File: src/rtl/core_pkg.sv
`default_nettype none
// ============================================================================
// Module   : core_pkg
// Brief    : Shared widths and fetch-path record types.
// Revision : 1.0
// ============================================================================
package core_pkg;

  localparam int XLEN   = 64;
  localparam int INST_W = 32;

  typedef struct packed {
    logic [XLEN-1:0] pcadd4;
    logic            epoch;
  } fetch_tag_t;

  typedef struct packed {
    logic [INST_W-1:0] inst;
    logic [XLEN-1:0]   pcadd4;
  } fetch_entry_t;

endpackage
`default_nettype wire

File: src/rtl/fetch_fifo.sv
`default_nettype none
// ============================================================================
// Module   : fetch_fifo
// Brief    : Synchronous FIFO with registered storage, flush and occupancy.
// Revision : 1.0
// ============================================================================
module fetch_fifo #(
  parameter int WIDTH = 8,
  parameter int DEPTH = 2
) (
  input  logic                     clk,
  input  logic                     rst,
  input  logic                     flush,
  input  logic                     push,
  input  logic [WIDTH-1:0]         wdata,
  input  logic                     pop,
  output logic [WIDTH-1:0]         rdata,
  output logic [$clog2(DEPTH):0]   count
);

  localparam int AW = $clog2(DEPTH);
  localparam int CW = AW + 1;

  logic [WIDTH-1:0] mem_q [DEPTH];
  logic [WIDTH-1:0] mem_d [DEPTH];
  logic [AW-1:0]    wr_ptr_q, wr_ptr_d;
  logic [AW-1:0]    rd_ptr_q, rd_ptr_d;
  logic [CW-1:0]    count_q, count_d;
  logic             do_push, do_pop;

  assign do_push = push && (count_q != CW'(DEPTH));
  assign do_pop  = pop && (count_q != '0);

  always_comb begin
    mem_d    = mem_q;
    wr_ptr_d = wr_ptr_q;
    rd_ptr_d = rd_ptr_q;
    count_d  = count_q;
    // Flush discards any same-cycle push as well as the stored contents.
    if (flush) begin
      wr_ptr_d = '0;
      rd_ptr_d = '0;
      count_d  = '0;
    end else begin
      if (do_push) begin
        mem_d[wr_ptr_q] = wdata;
        wr_ptr_d        = wr_ptr_q + AW'(1);
      end
      if (do_pop) begin
        rd_ptr_d = rd_ptr_q + AW'(1);
      end
      count_d = count_q + CW'(do_push) - CW'(do_pop);
    end
  end

  always_ff @(posedge clk or posedge rst) begin
    if (rst) begin
      mem_q    <= '{default: '0};
      wr_ptr_q <= '0;
      rd_ptr_q <= '0;
      count_q  <= '0;
    end else begin
      mem_q    <= mem_d;
      wr_ptr_q <= wr_ptr_d;
      rd_ptr_q <= rd_ptr_d;
      count_q  <= count_d;
    end
  end

  assign rdata = mem_q[rd_ptr_q];
  assign count = count_q;

endmodule
`default_nettype wire

File: src/rtl/if_fetch.sv
`default_nettype none
// ============================================================================
// Module   : if_fetch
// Brief    : Instruction fetch unit feeding the IF/ID register; epoch-tagged
//            in-order requests, buffered responses, redirect kill.
//            Optional IF_PERF_CNT_EN adds fetch/drop counters.
// Revision : 1.0
// ============================================================================
module if_fetch #(
  parameter int              XLEN     = 64,
  parameter logic [XLEN-1:0] RESET_PC = '0,
  parameter int              DEPTH    = 2
) (
  input  logic            clk,
  input  logic            rst,
  input  logic            pc_redirect,
  input  logic [XLEN-1:0] redirect_pc,
  input  logic            ifid_write,
  output logic            imem_req_valid,
  input  logic            imem_req_ready,
  output logic [XLEN-1:0] imem_req_addr,
  input  logic            imem_rsp_valid,
  input  logic [31:0]     imem_rsp_data,
  output logic [31:0]     inst_if,
  output logic [XLEN-1:0] pcadd4_if,
  output logic            if_valid,
  output logic            if_flush
`ifdef IF_PERF_CNT_EN
  ,
  output logic [31:0]     perf_fetch_cnt,
  output logic [31:0]     perf_drop_cnt
`endif
);

  import core_pkg::*;

  localparam int CW = $clog2(DEPTH) + 1;

  fetch_tag_t      tag_in, tag_out;
  fetch_entry_t    ent_in, ent_out;
  logic [CW-1:0]   tag_cnt, buf_cnt;
  logic [CW:0]     credits_used;
  logic [XLEN-1:0] pc_q, pc_d;
  logic            epoch_q, epoch_d;
  logic            req_fire, rsp_pop, buf_push, buf_pop, buf_valid;

  // The pending-tag count doubles as the in-flight request count.
  assign credits_used   = {1'b0, tag_cnt} + {1'b0, buf_cnt};
  assign imem_req_valid = !rst && !pc_redirect && (credits_used < (CW+1)'(DEPTH));
  assign imem_req_addr  = pc_q;
  assign req_fire       = imem_req_valid && imem_req_ready;

  assign rsp_pop   = imem_rsp_valid && (tag_cnt != '0);
  assign buf_push  = rsp_pop && (tag_out.epoch == epoch_q) && !pc_redirect;
  assign buf_valid = (buf_cnt != '0);
  assign buf_pop   = ifid_write && buf_valid;

  assign tag_in = '{pcadd4: pc_q + XLEN'(4), epoch: epoch_q};
  assign ent_in = '{inst: imem_rsp_data, pcadd4: tag_out.pcadd4};

  fetch_fifo #(.WIDTH($bits(fetch_tag_t)), .DEPTH(DEPTH)) u_tag_q (
    .clk   (clk),
    .rst   (rst),
    .flush (1'b0),
    .push  (req_fire),
    .wdata (tag_in),
    .pop   (rsp_pop),
    .rdata (tag_out),
    .count (tag_cnt)
  );

  fetch_fifo #(.WIDTH($bits(fetch_entry_t)), .DEPTH(DEPTH)) u_inst_buf (
    .clk   (clk),
    .rst   (rst),
    .flush (pc_redirect),
    .push  (buf_push),
    .wdata (ent_in),
    .pop   (buf_pop),
    .rdata (ent_out),
    .count (buf_cnt)
  );

  always_comb begin
    pc_d    = pc_q;
    epoch_d = epoch_q;
    if (pc_redirect) begin
      pc_d    = redirect_pc;
      epoch_d = ~epoch_q;
    end else if (req_fire) begin
      pc_d = pc_q + XLEN'(4);
    end
  end

  always_ff @(posedge clk or posedge rst) begin
    if (rst) begin
      pc_q    <= RESET_PC;
      epoch_q <= 1'b0;
    end else begin
      pc_q    <= pc_d;
      epoch_q <= epoch_d;
    end
  end

  assign if_valid  = buf_valid;
  assign inst_if   = buf_valid ? ent_out.inst   : '0;
  assign pcadd4_if = buf_valid ? ent_out.pcadd4 : '0;
  assign if_flush  = pc_redirect && !rst;

`ifdef IF_PERF_CNT_EN
  logic [31:0] fetch_cnt_q, fetch_cnt_d;
  logic [31:0] drop_cnt_q, drop_cnt_d;

  always_comb begin
    fetch_cnt_d = fetch_cnt_q + 32'(req_fire);
    drop_cnt_d  = drop_cnt_q + 32'(rsp_pop && !buf_push);
  end

  always_ff @(posedge clk or posedge rst) begin
    if (rst) begin
      fetch_cnt_q <= '0;
      drop_cnt_q  <= '0;
    end else begin
      fetch_cnt_q <= fetch_cnt_d;
      drop_cnt_q  <= drop_cnt_d;
    end
  end

  assign perf_fetch_cnt = fetch_cnt_q;
  assign perf_drop_cnt  = drop_cnt_q;
`endif

endmodule
`default_nettype wire
File: config.mk
export PLATFORM = asap7
export DESIGN_NAME = if_fetch
export DESIGN_NICKNAME = d
export VERILOG_FILES = /design/src/rtl/core_pkg.sv /design/src/rtl/fetch_fifo.sv /design/src/rtl/if_fetch.sv
export SDC_FILE = /design/constraint.sdc
export NUM_CORES = 1
export LEC_CHECK = 0
export BUFFER_PORTS_ARGS = -buffer_cell BUFx3_ASAP7_75t_R
export CAP_MARGIN = 25
export CORE_ASPECT_RATIO = 0.7
export CORE_UTILIZATION = 54
export CORNER = TC
export CTS_CLUSTER_DIAMETER = 25
export DETAILED_ROUTE_END_ITERATION = 16
export GPL_ROUTABILITY_DRIVEN = 0
export GPL_TIMING_DRIVEN = 0
export PLACE_DENSITY = 0.79
export SYNTH_ARGS = -nofsm -noshare
export SYNTH_HDL_FRONTEND = slang
export SYNTH_SLANG_ARGS = --single-unit
File: constraint.sdc
# times in ps, capacitances in fF
create_clock -name clk -period 1651 [get_ports clk]
set_input_delay 165.1 -clock clk [delete_from_list [all_inputs] [get_ports clk]]
set_output_delay 165.1 -clock clk [all_outputs]
set_load 2 [all_outputs]
File: asap7_excerpts/config.mk
# Excerpt of asap7/config.mk
# The design's config.mk overrides what is set with ?=.
export DONT_USE_CELLS          = *x1p*_ASAP7* *xp*_ASAP7*
export DONT_USE_CELLS          += SDF* ICG*
export PLACE_DENSITY ?= 0.60
export MIN_ROUTING_LAYER       ?= M2
export MIN_CLK_ROUTING_LAYER   ?= M4
export MAX_ROUTING_LAYER       ?= M7
File: asap7_excerpts/tech.lef
# Excerpt of asap7/lef/asap7_tech_1x_201209.lef
LAYER M1
  TYPE ROUTING ;
  DIRECTION VERTICAL ;
  PITCH 0.036 ;
  WIDTH 0.018 ;
END M1
LAYER M2
  TYPE ROUTING ;
  DIRECTION HORIZONTAL ;
  WIDTH 0.018 ;
  PITCH 0.045 0.036 ;
END M2
LAYER M3
  TYPE ROUTING ;
  DIRECTION VERTICAL ;
  PITCH 0.036 ;
  WIDTH 0.018 ;
END M3
LAYER M4
  TYPE ROUTING ;
  DIRECTION HORIZONTAL ;
  PITCH 0.048 ;
  WIDTH 0.024 ;
END M4
LAYER M5
  TYPE ROUTING ;
  DIRECTION VERTICAL ;
  PITCH 0.048 ;
  WIDTH 0.024 ;
END M5
LAYER M6
  TYPE ROUTING ;
  DIRECTION HORIZONTAL ;
  PITCH 0.064 ;
  WIDTH 0.032 ;
END M6
LAYER M7
  TYPE ROUTING ;
  DIRECTION VERTICAL ;
  PITCH 0.064 ;
  WIDTH 0.032 ;
  TYPE ROUTING ;
  DIRECTION VERTICAL ;
END M7
# Excerpt of asap7/lef/asap7sc7p5t_28_R_1x_220121a.lef
SITE asap7sc7p5t
  CLASS CORE ;
  SIZE 0.054 BY 0.270 ;
END asap7sc7p5t
File: asap7_excerpts/setRC.tcl
# Excerpt of asap7/setRC.tcl
# Resistance in kohm and capacitance in fF, per um of wire. Final timing uses extracted values instead.
set_layer_rc -layer M2 -resistance 4.62311E-02 -capacitance 1.84542E-01
set_layer_rc -layer M3 -resistance 3.63251E-02 -capacitance 1.53955E-01
set_layer_rc -layer M4 -resistance 2.03083E-02 -capacitance 1.89434E-01
set_layer_rc -layer M5 -resistance 1.93005E-02 -capacitance 1.71593E-01
set_layer_rc -layer M6 -resistance 1.18619E-02 -capacitance 1.76146E-01
set_layer_rc -layer M7 -resistance 1.25311E-02 -capacitance 1.47030E-01
set_wire_rc -signal -resistance 3.23151E-02 -capacitance 1.73323E-01
set_wire_rc -clock -resistance 5.13971E-02 -capacitance 1.44549E-01
File: asap7_excerpts/cells.lib
/* An excerpt, not the whole library; the values are those that the flow read. Cells: for some kinds
   of gate, the type with the most instances after synthesis of the first run. It also covers part
   of the worst setup path after layout of the first run. Delay tables are given for some arcs of
   that path, cut to the rows and columns near its slews and loads. Of an arc's conditions, only
   those that set its delay on the path are kept. All files have the units and conditions of the
   first. Other cells, attributes and tables are omitted. */
/* asap7/lib/NLDM/asap7sc7p5t_INVBUF_RVT_TT_nldm_220122.lib.gz */
library (asap7sc7p5t_INVBUF_RVT_TT_nldm_211120) {
  delay_model : table_lookup;
  capacitive_load_unit (1,ff);
  leakage_power_unit : "1pW";
  time_unit : "1ps";
  voltage_unit : "1V";
  nom_temperature : 25;
  nom_voltage : 0.7;
  operating_conditions (PVT_0P7V_25C) {
    process : 1;
    temperature : 25;
    voltage : 0.7;
  }
  lu_table_template (delay_template_7x7_x1) {
    variable_1 : input_net_transition;
    variable_2 : total_output_net_capacitance;
  }
  cell (BUFx3_ASAP7_75t_R) {
    area : 0.08748;
    pin (Y) {
      direction : output;
      function : "A";
      max_capacitance : 92.16;
      timing () {
        related_pin : "A";
        timing_sense : positive_unate;
        timing_type : combinational;
        cell_rise (delay_template_7x7_x1) {
          index_1 ("5, 10, 20");
          index_2 ("1.44, 2.88");
          values ( \
            "15.3359, 17.743", \
            "17.108, 19.5031", \
            "20.3993, 22.7706" \
          );
        }
      }
    }
    pin (A) {
      direction : input;
      capacitance : 0.62959;
    }
  }
  cell (INVx1_ASAP7_75t_R) {
    area : 0.04374;
    leakage_power () {
      value : 51.1588;
    }
    pin (Y) {
      direction : output;
      function : "!A";
      max_capacitance : 46.08;
    }
    pin (A) {
      direction : input;
      capacitance : 0.619928;
    }
  }
}
/* asap7/lib/NLDM/asap7sc7p5t_OA_RVT_TT_nldm_211120.lib.gz */
library (asap7sc7p5t_OA_RVT_TT_nldm_211120) {
  lu_table_template (delay_template_7x7_x1) {
    variable_1 : input_net_transition;
    variable_2 : total_output_net_capacitance;
  }
  cell (OA211x2_ASAP7_75t_R) {
    area : 0.11664;
    pin (Y) {
      direction : output;
      function : "(A1 * B * C) + (A2 * B * C)";
      max_capacitance : 92.16;
      timing () {
        related_pin : "B";
        timing_sense : positive_unate;
        timing_type : combinational;
        when : "(A1 * !A2 * C)";
        cell_rise (delay_template_7x7_x1) {
          index_1 ("20, 40, 80");
          index_2 ("1.44, 2.88, 5.76");
          values ( \
            "30.5514, 34.6914, 41.607", \
            "35.2752, 39.3389, 46.2939", \
            "41.9264, 46.1961, 53.2508" \
          );
        }
      }
    }
    pin (A1) {
      direction : input;
      capacitance : 0.488092;
    }
    pin (A2) {
      direction : input;
      capacitance : 0.516908;
    }
    pin (B) {
      direction : input;
      capacitance : 0.393812;
    }
    pin (C) {
      direction : input;
      capacitance : 0.404454;
    }
  }
  cell (OA21x2_ASAP7_75t_R) {
    area : 0.10206;
    leakage_power () {
      value : 177.822;
    }
    pin (Y) {
      direction : output;
      function : "(A1 * B) + (A2 * B)";
      max_capacitance : 92.16;
    }
    pin (A1) {
      direction : input;
      capacitance : 0.554684;
    }
    pin (A2) {
      direction : input;
      capacitance : 0.584891;
    }
    pin (B) {
      direction : input;
      capacitance : 0.572654;
    }
  }
}
/* asap7/lib/NLDM/asap7sc7p5t_SEQ_RVT_TT_nldm_220123.lib */
library (asap7sc7p5t_SEQ_RVT_TT_nldm_220123) {
  lu_table_template (delay_template_7x7) {
    variable_1 : input_net_transition;
    variable_2 : total_output_net_capacitance;
  }
  cell (DFFASRHQNx1_ASAP7_75t_R) {
    area : 0.37908;
    leakage_power () {
      value : 288.555;
    }
    pin (QN) {
      direction : output;
      function : "IQN";
      max_capacitance : 46.08;
      timing () {
        related_pin : "CLK";
        timing_sense : non_unate;
        timing_type : rising_edge;
        cell_fall (delay_template_7x7) {
          index_1 ("10, 20");
          index_2 ("5.76, 11.52");
          values ( \
            "82.3745, 103.994", \
            "85.7377, 107.359" \
          );
        }
      }
    }
    pin (CLK) {
      direction : input;
      capacitance : 0.462899;
    }
    pin (D) {
      direction : input;
      capacitance : 0.561679;
    }
    pin (RESETN) {
      direction : input;
      capacitance : 0.73979;
    }
    pin (SETN) {
      direction : input;
      capacitance : 1.07945;
    }
    ff (IQN,IQNN) {
      clear : "!SETN";
      clocked_on : "CLK";
      next_state : "!D";
      preset : "!RESETN";
    }
  }
}
/* asap7/lib/NLDM/asap7sc7p5t_SIMPLE_RVT_TT_nldm_211120.lib.gz */
library (asap7sc7p5t_SIMPLE_RVT_TT_nldm_211120) {
  lu_table_template (delay_template_7x7_x1) {
    variable_1 : input_net_transition;
    variable_2 : total_output_net_capacitance;
  }
  cell (NAND2x1_ASAP7_75t_R) {
    area : 0.08748;
    leakage_power () {
      value : 91.2355;
    }
    pin (Y) {
      direction : output;
      function : "(!A) + (!B)";
      max_capacitance : 46.08;
      timing () {
        related_pin : "B";
        timing_sense : negative_unate;
        timing_type : combinational;
        cell_rise (delay_template_7x7_x1) {
          index_1 ("40, 80");
          index_2 ("5.76, 11.52");
          values ( \
            "41.8162, 64.6018", \
            "55.8825, 79.3889" \
          );
        }
      }
    }
    pin (A) {
      direction : input;
      capacitance : 0.990183;
    }
    pin (B) {
      direction : input;
      capacitance : 0.990331;
    }
  }
}
# Word level (Yosys, flattened, before mapping)

Cells that the tools add are included.

$add $sub $neg: 10
$lt $le $gt $ge: 7
Equal/unequal tests: 3
Muxes and demuxes: 21
Bitwise gates (word level): 6
Reductions and logical operators: 22

Operators by type and width:

| kind                  | number |
|---|---|
| $mux 96               | 4 |
| $mux 65               | 4 |
| $bwmux 192            | 1 |
| $mux 64               | 3 |
| $bwmux 130            | 1 |
| $demux 96 s1          | 1 |
| $demux 65 s1          | 1 |
| $add 64x3->64 const B | 1 |
| $mux 32               | 1 |
| $logic_and 1x1->1     | 14 |
| $reduce_bool 2->1     | 5 |
| $ge 2x2->1 const B    | 4 |
| $not 1->2             | 4 |
| $add 1x1->1 const B   | 4 |
| $add 2x1->2           | 2 |
| $lt 2x1->1 const B    | 2 |
| $mux 1                | 4 |
| $ne 2x2->1 const B    | 2 |
| $sub 2x1->2           | 2 |
| $add 2x2->3           | 1 |
| $lt 3x2->1 const B    | 1 |
| $logic_not 1->1       | 2 |
| $mux 2                | 1 |
| $not 1->1             | 2 |
| other kinds (2)       | 2 |

Register bits: 395
Input port bits: 102

# Longest topological paths before layout

Gate-level depths: netlist of the first run.

Word-level depth: 11
Depth in mapped cells: 10
Gate-level depth less buffers: 6

# Modules after synthesis

From an unflattened synthesis of the first run, not the netlist that was laid out.

Cell total of the unflattened synthesis: 2483
Area, all modules: 331.097 um^2

By module, submodules not included:

| module                  | times used | cells an instance | area an instance (um^2) | seq. area each (um^2) |
|---|---|---|---|---|
| fetch_fifo (u_inst_buf) | 1          | 1077              | 147.200                 | 74.300 |
| fetch_fifo (u_tag_q)    | 1          | 740               | 102.745                 | 50.797 |
| if_fetch                | 1          | 666               | 81.152                  | 24.640 |

# Worst setup path after synthesis of the first run

Ideal clock, no wire load.

Kind: input port to flip-flop
From: input port rst
To: register u_tag_q.mem_q[1] (netlist bit)
Setup time: 18.9 ps
Arrival: 1721.6 ps
Required time: 1632.1 ps
Slack: -89.5 ps
Stages on the path: 8
Buffers on the path: 2
Cells stage by stage: INVx1 > AND5x1 > NAND2x1 > BUFx2 > OR2x2 > BUFx2 > NAND2x1 > OA21x2

Longest elaborated chain between the ends: 5

Ends and longest elaborated chain:

| element                          | RTL line         | source |
|---|---|---|
| start, declared                  | if_fetch.sv:15   | `input logic rst,` |
| $logic_not 1->1 (no source line) | n/a              |  |
| $logic_and 1x1->1 (2 in a row)   | if_fetch.sv:49   | `assign imem_req_valid = !rst && !pc_redirect && (credits_used < (CW+1)'(DEPTH));` |
| net imem_req_valid               | if_fetch.sv:19   | `output logic imem_req_valid,` |
| $logic_and 1x1->1                | if_fetch.sv:51   | `assign req_fire = imem_req_valid && imem_req_ready;` |
| $logic_and 1x1->1                | fetch_fifo.sv:31 | `assign do_push = push && (count_q != CW'(DEPTH));` |
| end signal, assigned             | fetch_fifo.sv:63 | `mem_q <= mem_d;` |
| end, declared                    | fetch_fifo.sv:24 | `logic [WIDTH-1:0] mem_q [DEPTH];` |

The timed path passes the listed nets, and every way through them passes these cells.
A chain may end at the register's enable or synchronous reset.

# Worst setup path in the final report of the first run

From: register u_inst_buf.count_q[0], in the netlist u_inst_buf.count[0]
To: output port pcadd4_if[45]

Longest elaborated chain between the ends: 2

Ends and longest elaborated chain:

| element                | RTL line         | source |
|---|---|---|
| start, declared        | fetch_fifo.sv:28 | `logic [CW-1:0] count_q, count_d;` |
| start signal, assigned | fetch_fifo.sv:66 | `count_q <= count_d;` |
| $reduce_bool 2->1      | if_fetch.sv:55   | `assign buf_valid = (buf_cnt != '0);` |
| $mux 64                | if_fetch.sv:106  | `assign pcadd4_if = buf_valid ? ent_out.pcadd4 : '0;` |
| end, declared          | if_fetch.sv:25   | `output logic [XLEN-1:0] pcadd4_if,` |

Every way passes these cells.

# The excerpt's cells in the synthesized netlist of the first run

Cells by type:

| cell type                     | number | area (um^2) |
|---|---|---|
| DFFASRHQNx1                   | 395    | 149.737 |
| NAND2x1                       | 311    | 27.206 |
| OA21x2                        | 211    | 21.535 |
| INVx1                         | 197    | 8.617 |
| OA211x2                       | 96     | 11.197 |
| BUFx3                         | 2      | 0.175 |
| types not in the excerpt (26) | 875    | 85.191 |
| total                         | 2087   | 303.658 |

# Cell delays on the worst setup path of the routed design of the first run

Extracted parasitics: loads include the wires, and delays are computed at the effective capacitance, not at the whole load.

Kind: flip-flop to output port
Clock arrival at the launching flip-flop: 94.4 ps

Arc by arc:

| cell type   | arc       | edge in and out | wire delay to the input (ps) | input transition (ps) | load (fF) | arc delay (ps) | arrival at the output (ps) |
|---|---|---|---|---|---|---|---|
| DFFASRHQNx1 | CLK to QN | rise to fall    | 0.0                          | 17.5                  | 7.02      | 89.0           | 183.5 |
| NAND2x1     | B to Y    | fall to rise    | 0.6                          | 67.3                  | 9.22      | 64.7           | 248.7 |
| BUFx2       | A to Y    | rise to rise    | 1.6                          | 95.2                  | 7.41      | 49.4           | 299.7 |
| BUFx2       | A to Y    | rise to rise    | 1.0                          | 39.4                  | 6.71      | 38.2           | 338.9 |
| OA211x2     | B to Y    | rise to rise    | 1.5                          | 35.4                  | 1.37      | 33.9           | 374.4 |
| BUFx3       | A to Y    | rise to rise    | 0.2                          | 14.2                  | 2.13      | 19.6           | 394.2 |

Arrival: 394.4 ps
Required time: 1485.9 ps
Slack: 1091.5 ps

==> impl_results.md, run 1 <==
- Peak supply drop: approximately 1.4 mV
- RSZ-0062 raised after global routing: false
- Fin area: 360 sq um
- Final nets: 2,875
- Setup TNS: 0 ps
- Routed WL per cell: 2.52 microns
- DP Area: roughly 350 sq um
- Routed length on M2: about 2.6 mm
- Pwr/cell area: approximately 3100 mW/mm^2
- Clk Latency, worst-skew pair: slightly below 100 ps
- CTS Hold Bufs: 0
- Worst hold path class: reg2reg
- Share of layout cells above drive strength 1: 32.7%
- Status: completed
- Post-route DRC: 0
- Overall routing resource usage: about an eighth
- Die area: 663 sq um
- Synthesized area: approximately 300 sq um
- Cell taking the most area after synthesis: DFFASRHQNx1
- Synth Instances: between 2,000 and 2,500
- Setup Skew: roughly 11 ps
- Largest net degree at the start of global routing: 100
- Critical Path AT: 394 ps
- Yosys warning total: 1
- CTS tree: built
- Syn_area_per_cell: between 0.1 and 0.15 sq um
- Final period utilization: roughly 34%
- I/O pin count: approximately 270
- Largest cells by area after synthesis: DFFASRHQNx1 (49%), NAND2x1 (9.0%), OA21x2 (7.1%)
- Syn-to-layout area delta: 18.6%
- Fin crit period: 559 ps
- Post-synthesis register bit count: between 300 and 400
- PnR worst setup slack: about 1100 ps
- Nature of the critical path endpoint: output port
- Startpoint Class: flip-flop
- DR vias: 22,800
- Max cap viols: 0
- 1st-pass router iterations: 4
- Antenna cell count: 0
- Worst Tran Pin Value: between 200 and 250 ps
- First-pass GRT wire length: ~11 mm
- Synth top area share: about half
- Endpoints failing hold: 0
- Max FO, Critical Path: 10
- DR WL M4: roughly 1.2 mm
- WP data required: 1486 ps
- DP Worst Slack: between 1000 and 1500 ps
- Routed Antenna Nets: 0
- Cell variety after synth: 32
- Total wire length: 7.47 mm
- Highest clock rate: 1790 MHz
- # Post-CTS Setup Buffers: 0
- Clock root cell: BUFx8
- CTS sink cnt: about 400
- Worst-path clk slew: roughly 18 ps
- Worst-case clock buffer depth: 3
- Post-synthesis sequential area ratio: 49.3%
- Vias in the first global route: between 15,000 and 20,000
- Count of final max-slew check failures: 0
- Die height: 21.8 microns
- Row count: 73
- Die span in x: 30.3 microns
- Setup CP Type: reg2out
- Post-DP HPWL: approximately 5.5 mm
- Core Area: approximately 560 sq um
- Leakage: about 260 nW
- H-tree lvl count: 1
- Post-CTS Resized: 0
- DRT iter0 DRCs: approximately 780
- Vias per std cell: roughly 7.7
- # port buffers: roughly 260
- M3 wire len: between 3 and 4 mm
- Overflow after GRT: 0
- Number of CTS-inserted buffers: 22
- Slew margin rel.: around 30%
- Final setup fails: 0
- Starting Density: 54.4%
-- final cells by class --
| cell class | count | area, sq um |
|---|---|---|
| fillers | 2853 | 198 |
| inverters | 197 | 8.72 |
| flip-flops and latches | 395 | 150 |
| clock buffers | 33 | 8.08 |
| repair buffers | 268 | 24.8 |
| plain buffers | 153 | 11.3 |
| tie cells | 395 | 17.3 |
| clock inverters | 6 | 0.787 |
| multi-input cells | 1341 | 134 |
| well taps | 183 | 5.34 |
-- state kept, by name, summed over array words and instances, names as in the netlist, 2 cells and up --
name              flops
u_inst_buf.mem_q    192
u_tag_q.mem_q       130
imem_req_addr        64
u_inst_buf.count      2
u_tag_q.count         2
-- worst paths after layout --
path | startpoint | to | slack, ps | cells past startpoint
hold / removal | u_tag_q.mem_q[99]$_DFFE_PP0P_ | u_tag_q.mem_q[99]$_DFFE_PP0P_ | 56 | 1
setup / recovery | u_inst_buf.count[0]$_DFF_PP0_ | pcadd4_if[45] | 1092 | 5
min in group asynchronous | rst | imem_req_addr[46]$_DFFE_PP0P_ | 76 | 2
max in group asynchronous | rst | u_inst_buf.mem_q[176]$_DFFE_PP0P_ | 1324 | 5
setup reg to reg | imem_req_addr[3]$_DFFE_PP0P_ | imem_req_addr[38]$_DFFE_PP0P_ | 1219 | 8
hold reg to reg | u_tag_q.mem_q[99]$_DFFE_PP0P_ | u_tag_q.mem_q[99]$_DFFE_PP0P_ | 56 | 1
-- cells in the mapped netlist, drive strengths merged --
cell / number
DFFASRHQN: 395
NAND2: 311
OA21: 211
INV: 197
AO21: 169
BUF: 153
NOR2: 140
OA211: 96
AND2: 77
AOI21: 74
OR3: 55
XNOR2: 46
AO221: 39
OR4: 23
AO32: 22
OAI21: 16
OR2: 16
AND4: 12
AND5: 8
OR5: 8
AND3: 7
NOR3: 6
XOR2: 3
AO22: 1
OA31: 1
TIEHI: 1
-- cells in the final DEF, fill, tap and decap left out, types with 3 or more instances in the layout --
master / count
DFFASRHQNx1: 395
TIEHIx1: 395
NAND2x1: 311
BUFx3: 266
OA21x2: 211
INVx1: 196
AO21x1: 169
BUFx2: 154
NOR2x1: 140
OA211x2: 96
AND2x2: 77
AOI21x1: 74
OR3x1: 55
XNOR2x2: 45
AO221x1: 39
OR4x1: 22
AO32x1: 22
BUFx16f: 20
OR2x2: 16
OAI21x1: 16
AND4x1: 12
AND5x1: 8
OR5x1: 8
AND3x1: 7
BUFx8: 7
NOR3x1: 6
BUFx24: 4
XOR2x2: 3
INVx3: 3
-- layer usage --
layer  global-route usage [%]  up-vias  share of wire (%)
M7                          0        -                  0
M3                       25.3     2119                 47
M1                          -     7934                  -
M6                          0        0              0.027
M4                       3.61      217                 16
M2                       34.8    12500                 35
M5                       1.84        2                2.4
-- power breakdown --
group	internal (mW)	switching (mW)
combinational	0.220	0.200
clock	0.103	0.0995
sequential	0.420	0.0886
total	0.743	0.388
-- critical path, cell delays in order, from the launching register on --
cell,delay (ps)
DFFASRHQNx1,89
NAND2x1,65
BUFx2,49
BUFx2,38
OA211x2,34
BUFx3,20
-- cells by family after synthesis --
family,count (synthesis),synth area share (%)
compound gates,629,21.9
buf+inv,350,6.57
flops,395,49.3
simple gates,663,19.6
xor+xnor,49,2.59
other cells,1,0.0144
-- through the flow --
step / util [%] / std cells / hold slack, ps / power, mW
floorplan: - / 2481 / 53.5 / 0.854
global placement: 62.6 / 2928 / 55.3 / 0.926
detailed placement: 63.0 / 2932 / 56.7 / 0.931
CTS: 64.6 / 2971 / 56.2 / 1.13
global route: 64.6 / 2971 / 57.8 / 1.17
finish: 64.6 / 2971 / 56.3 / 1.13
Power figures use the tool's default switching activity.
==> inputs of run 2 (changes only) <==
- CORE_UTILIZATION: 54 -> 60
- PLACE_DENSITY: 0.79 -> 0.83
- clock period: 1651 -> 546 ps (I/O delays scaled with it)
==> run 2 against run 1 <==
Compared with the run above:
- first-iteration DRC count decreased by 0.13%
- die area decreased by 9.2%
- register-to-register slack got worse by 1100 ps
- critical path depth unchanged
- non-clock buffer count increased by 147
- critical path type unchanged
- largest power group unchanged
- highest routed layer unchanged
==> impl_results.md, run 2 (synthesis gave the netlist of run 1 again) <==
- DP Worst Slack: between 100 and 150 ps
- CP Depth: 5
- Status: completed
- Largest Register: u_inst_buf.mem_q
- Peak supply drop: around 4.2 mV
- CP Buf/Inv Count: 3
- First-pass GRT wire length: 11.5 mm
- Core Area: approximately 500 sq um
- Die area: around 600 sq um
- FILL cells: roughly 2,400
- Die height: around 21 microns
- 1st-pass router iterations: 4
- Clock root cell: BUFx8
- Final period utilization: between 80% and 90%
- Worst Tran Pin Value: 316 ps
- Routed WL per cell: between 2 and 2.5 microns
- Fin crit period: between 400 and 500 ps
- CTS sink cnt: slightly below 400
- Worst path slowest cell: DFFASRHQNx1
- Highest-count cells in the layout ignoring fill and taps: DFFASRHQNx1 (395), TIEHIx1 (395), NAND2x1 (311)
- Routed length on M2: 2.48 mm
- Antenna cell count: 0
- Post-route DRC: 0
- Largest net degree at the start of global routing: between 100 and 150
- Nature of the critical path endpoint: output port
- Endpoints failing hold: 0
- Number of CTS-inserted buffers: 21
- Setup CP Type: reg2out
- PnR worst setup slack: 108 ps
- Pwr/cell area: between 9000 and 10,000 mW/mm^2
- CP Cell Sequence: NAND2x1 -> BUFx2 -> BUFx2 -> OA211x2 -> BUFx3
- Cell mode on critical path: BUFx2
- Fin area: roughly 370 sq um
- Total wire length: 7.53 mm
- Sequential Area: around 150 sq um
- Post-CTS Resized: 0
- Overall routing resource usage: 14.8%
- Routed Antenna Nets: 0
- Worst-path clk slew: ~20 ps
- Final setup fails: 0
- DR WL M4: roughly 1.3 mm
- Final nets: 3,021
- Syn-to-layout area delta: 21.8%
- Post-DP HPWL: around 5.4 mm
- Max FO, Critical Path: 10
- Critical Path AT: about 380 ps
- Worst-case clock buffer depth: 3
- Max cap viols: 0
- Count of final max-slew check failures: 0
- Worst hold path cell count: 3
- Overflow after GRT: 0
- DR vias: approximately 23,000
- Worst hold path class: in2reg
- H-tree lvl count: 1
- WP data required: slightly below 500 ps
- I/O pin count: approximately 270
- Worst Hold Slack: roughly 1.7 ps
- Starting Density: around three fifths
- RSZ-0062 raised after global routing: false
- Reg2reg path depth: 8
- Slew margin rel.: 1.39%
- Clk Latency, worst-skew pair: between 90 and 100 ps
- Highest clock rate: roughly 2300 MHz
- DP Area: 350 sq um
- Crit path max-delay family: buffers and inverters
- M3 wire len: around 3.6 mm
- CTS tree: built
- Row count: 69
- Multi-input combinational cell area: between 100 and 150 sq um
- Leakage: 270 nW
- Die span in x: about 29 microns
- DRT iter0 DRCs: 781
- Setup Skew: about 9.5 ps
- Layout Utilization: roughly three quarters
- Number of flip-flops in the largest register: around 190
- Vias per std cell: 7.56
- Critical path's largest stage delay: roughly 86 ps
- # port buffers: approximately 260
- Startpoint Class: flip-flop
- Share of layout cells above drive strength 1: roughly 36%
- Design Power: between 3 and 4 mW
- Vias in the first global route: approximately 21,000
-- run 2: cell count changes in the layout (fill, tap and decap cells not counted) --
cell and delta:
INVx3 +1, BUFx10 +5, BUFx24 -1, BUFx2 +144, INVx11 +1, CKINVDCx11 -1
BUFx16f -2, INVx4 -1
-- run 2: report_power, final --
| group | switching [mW] | leakage, nW | internal [mW] |
|---|---|---|---|
| combinational | 0.616 | 185 | 0.678 |
| clock | 0.298 | 13.2 | 0.317 |
| sequential | 0.270 | 72.0 | 1.27 |
| total | 1.18 | 270 | 2.27 |
-- run 2: timing repair --
action	4_1_cts	5_1_grt
endpoints found under the hold margin	206	5
setup buffers	0	0
hold buffers	145	3
-- run 2: path summary, 6_finish.rpt --
path,startpoint,to,slack (ps)
min in group asynchronous,rst,imem_req_addr[50]$_DFFE_PP0P_,2
hold reg to reg,u_tag_q.mem_q[99]$_DFFE_PP0P_,u_tag_q.mem_q[99]$_DFFE_PP0P_,57
hold / removal,redirect_pc[54],imem_req_addr[54]$_DFFE_PP0P_,2
max in group asynchronous,rst,u_inst_buf.mem_q[106]$_DFFE_PP0P_,273
setup / recovery,u_inst_buf.count[0]$_DFF_PP0_,pcadd4_if[45],108
setup reg to reg,imem_req_addr[3]$_DFFE_PP0P_,u_tag_q.mem_q[38]$_DFFE_PP0P_,113
-- run 2: worst register-to-register path, delay by kind of cell (launching register included) --
family                 cells  stage delay (ps)
AND/OR/NAND/NOR            4              218
XOR/XNOR                   1               45
buffers and inverters      2               57
flip-flops                 1               83
AO/OA/AOI/OAI              1               24
-- run 2: routing by layer --
metal  up-vias  share of wire (%)  GRT usage, %
M7           -                  0             0
M5           2                2.6          2.17
M2       12800                 33          38.6
M1        8227                  -             -
M6           0              0.013             0
M4         217                 17          3.55
M3        2214                 47          28.9
-- run 2: final cells by class --
class                           count  area share, %
Inverter                          197           2.37
Clock inverter                      6          0.146
Tap cell                          173           1.36
Multi-Input combinational cell   1341           36.2
Timing Repair Buffer              415           9.51
Sequential cell                   395           40.5
Tie cell                          395           4.67
Buffer                            153           3.07
Clock buffer                       32           2.21
-- run 2: metrics by stage --
step,cells,setup TNS [ps]
6_report,3107,0
5_1_grt,3107,0
4_1_cts,3104,0
3_5_place_dp,2921,0
3_3_place_gp,2918,-10813
2_1_floorplan,2481,0
==> inputs of run 3 (changes only) <==
- CORE_UTILIZATION: 60 -> 54
- PLACE_DENSITY: 0.83 -> 0.79
- clock period: 546 -> 365 ps (I/O delays scaled with it)
==> run 3 against run 2 <==
Compared with the run above:
- power rose by 53%
- critical path depth rose by 3
- sequential share of layout area fell by 2.0 points
- clock-buffer cell count fell by 1
- sequential power rose by 49%
- highest routed layer unchanged
- global-route usage fell by 0.67 points
- largest power group unchanged
- worst hold slack got worse by 1.9 ps
- core utilization fell by 4.2 points
- sequential cell count did not move
- the run now ends with hold timing, setup timing unresolved
==> impl_results.md, run 3 (synthesis gave the netlist of run 1 again) <==
- Status: finished with violations
- Violated checks: hold timing, setup timing
- Worst hold path class: in2async
- Post-route DRC: 0
- H-tree lvl count: 1
- Highest clock rate: around 2600 MHz
- Number of flip-flops in the largest register: around 190
- DR vias: roughly 25,000
- Switching portion of total power: 34.4%
- Largest net degree at the start of global routing: 153
- Die span in x: roughly 30 microns
- Worst-case clock buffer depth: 3
- Worst Tran Pin Value: around 150 ps
- # port buffers: roughly 260
- DRT iter0 DRCs: around 750
- Fin crit period: approximately 400 ps
- Final setup fails: 77
- Sequential power share: a little over two fifths
- Switching Power: between 1.5 and 2 mW
- Critical Path AT: between 400 and 500 ps
- Sequential Area: 150 sq um
- Overall routing resource usage: 14.2%
- First-pass GRT wire length: ~12 mm
- I/O pin count: about 270
- Multi-input combinational cell area: between 100 and 150 sq um
- Combinational share of power: 38.5%
- WP data required: ~440 ps
- Count of final max-slew check failures: 0
- Max cap viols: 0
- Endpoints failing hold: 1
- Worst-path clk slew: 20 ps
- Largest Register: u_inst_buf.mem_q
- Highest-count cells in the layout ignoring fill and taps: BUFx2 (403), DFFASRHQNx1 (395), TIEHIx1 (395)
- Worst Hold Slack: -0.129 ps
- Routed WL per cell: about 2.4 microns
- CTS tree: built
- Share of layout cells above drive strength 1: between 40 and 50%
- CTS sink cnt: a little under 400
- Setup Skew: roughly 10 ps
- Post-DP HPWL: between 5 and 6 mm
- Clock root cell: BUFx8
- Most common cell after layout, fill and taps aside: BUFx2
- CP startpoint: imem_req_addr[12]$_DFFE_PP0P_
- Clk network pwr share: 18.0%
- Antenna cell count: 0
- Pwr/cell area: ~14,000 mW/mm^2
- Leakage: between 200 and 300 nW
- Total wire length: slightly above 8 mm
- Vias in the first global route: approximately 22,000
- 1st-pass router iterations: 4
- Die area: around 660 sq um
- Overflow after GRT: 0
- Setup TNS: -1118 ps
- Crit Reg-Reg Startpoint: imem_req_addr[12]$_DFFE_PP0P_
- Final period utilization: 107%
- FILL cells: approximately 2,600
- Core Area: approximately 560 sq um
- Internal power: between 3 and 4 mW
- Number of CTS-inserted buffers: 22
- Syn-to-layout area delta: 28.2%
- Startpoint Class: flip-flop
- PnR worst setup slack: -23.8 ps
- Vias per std cell: 7.41
- Final nets: around 3,200
- Starting Density: 54.4%
- Max FO, Critical Path: 8
- Clk Latency, worst-skew pair: 96 ps
- Slew margin rel.: a little over half
- Die height: ~22 microns
- Routed Antenna Nets: 0
- RSZ-0062 raised after global routing: true
- Nature of the critical path endpoint: flip-flop
- Row count: 73
- Peak supply drop: ~5.8 mV
- Setup CP Type: reg2reg
[run 3: cell types whose count changed in the layout (fill, tap and decap cells not counted), sizes merged]
| cell | change |
|---|---|
| BUF | +193 |
| CKINVDC | +2 |
[run 3: per-stage QoR]
stage	power, mW	std cells	setup slack (ps)	utilization, %	instance area (sq um)
after floorplan	3.85	2481	-16.7	-	322
after global placement	4.17	2928	-173	62.9	351
after detailed placement	4.21	2930	-109	63.0	352
after CTS	5.24	3290	-25.6	69.2	386
after global routing	5.44	3312	-26.0	69.8	389
final	5.28	3312	-23.8	69.8	389
[run 3: final cells by class]
class,instances,area share (%)
tap,183,1.37
buffer,152,3.25
inverter,197,2.36
tie,395,4.44
multi-input combinational,1341,34.7
sequential,395,38.5
timing repair buffer,610,13.1
clock inverter,8,0.266
clock buffer,31,2.11
[run 3: metal layers]
layer	global-route usage, %	vias to the layer above	routed length, microns	share of wire [%]
M2	35.4	13300	2660	33
M3	27.9	2323	3830	47
M5	2.24	8	223	2.8
M4	4.22	252	1360	17
M7	0	-	0	0
M6	0	0	1	0.012
M1	-	8615	-	-
[run 3: path summary, 6_finish.rpt]
path	end	slack [ps]	cells past startpoint
setup / recovery	imem_req_addr[42]$_DFFE_PP0P_	-24	8
hold / removal	u_inst_buf.mem_q[166]$_DFFE_PP0P_	-0.1	4
setup reg to reg	imem_req_addr[42]$_DFFE_PP0P_	-24	8
hold reg to reg	u_tag_q.mem_q[99]$_DFFE_PP0P_	58	1
max in group asynchronous	u_tag_q.mem_q[23]$_DFFE_PP0P_	234	6
min in group clk	imem_req_addr[47]$_DFFE_PP0P_	3	4
[run 3: repair_timing]
item	in CTS	in global routing
endpoints found under the hold margin	205	10
pin swaps	28	23
gates cloned	2	1
setup endpoints to repair	268	327
hold buffers	287	9
setup buffers	32	13
[run 3: power groups by stage]
stage	Clock, mW	Sequential [mW]	Combinational (mW)
2_1_floorplan	0	2.28	1.57
3_3_place_gp	0	2.32	1.86
3_5_place_dp	0	2.32	1.89
4_1_cts	0.952	2.29	2.00
5_1_grt	0.990	2.32	2.13
6_report	0.951	2.29	2.03
[run 3: worst max-delay path: stages, from the launching register on]
cell         delay (ps)
DFFASRHQNx1          76
OR4x1                53
OR4x2                54
OR4x1                53
BUFx6f               29
BUFx12f              22
OR4x1                43
NOR2x1               12
AO221x1              21
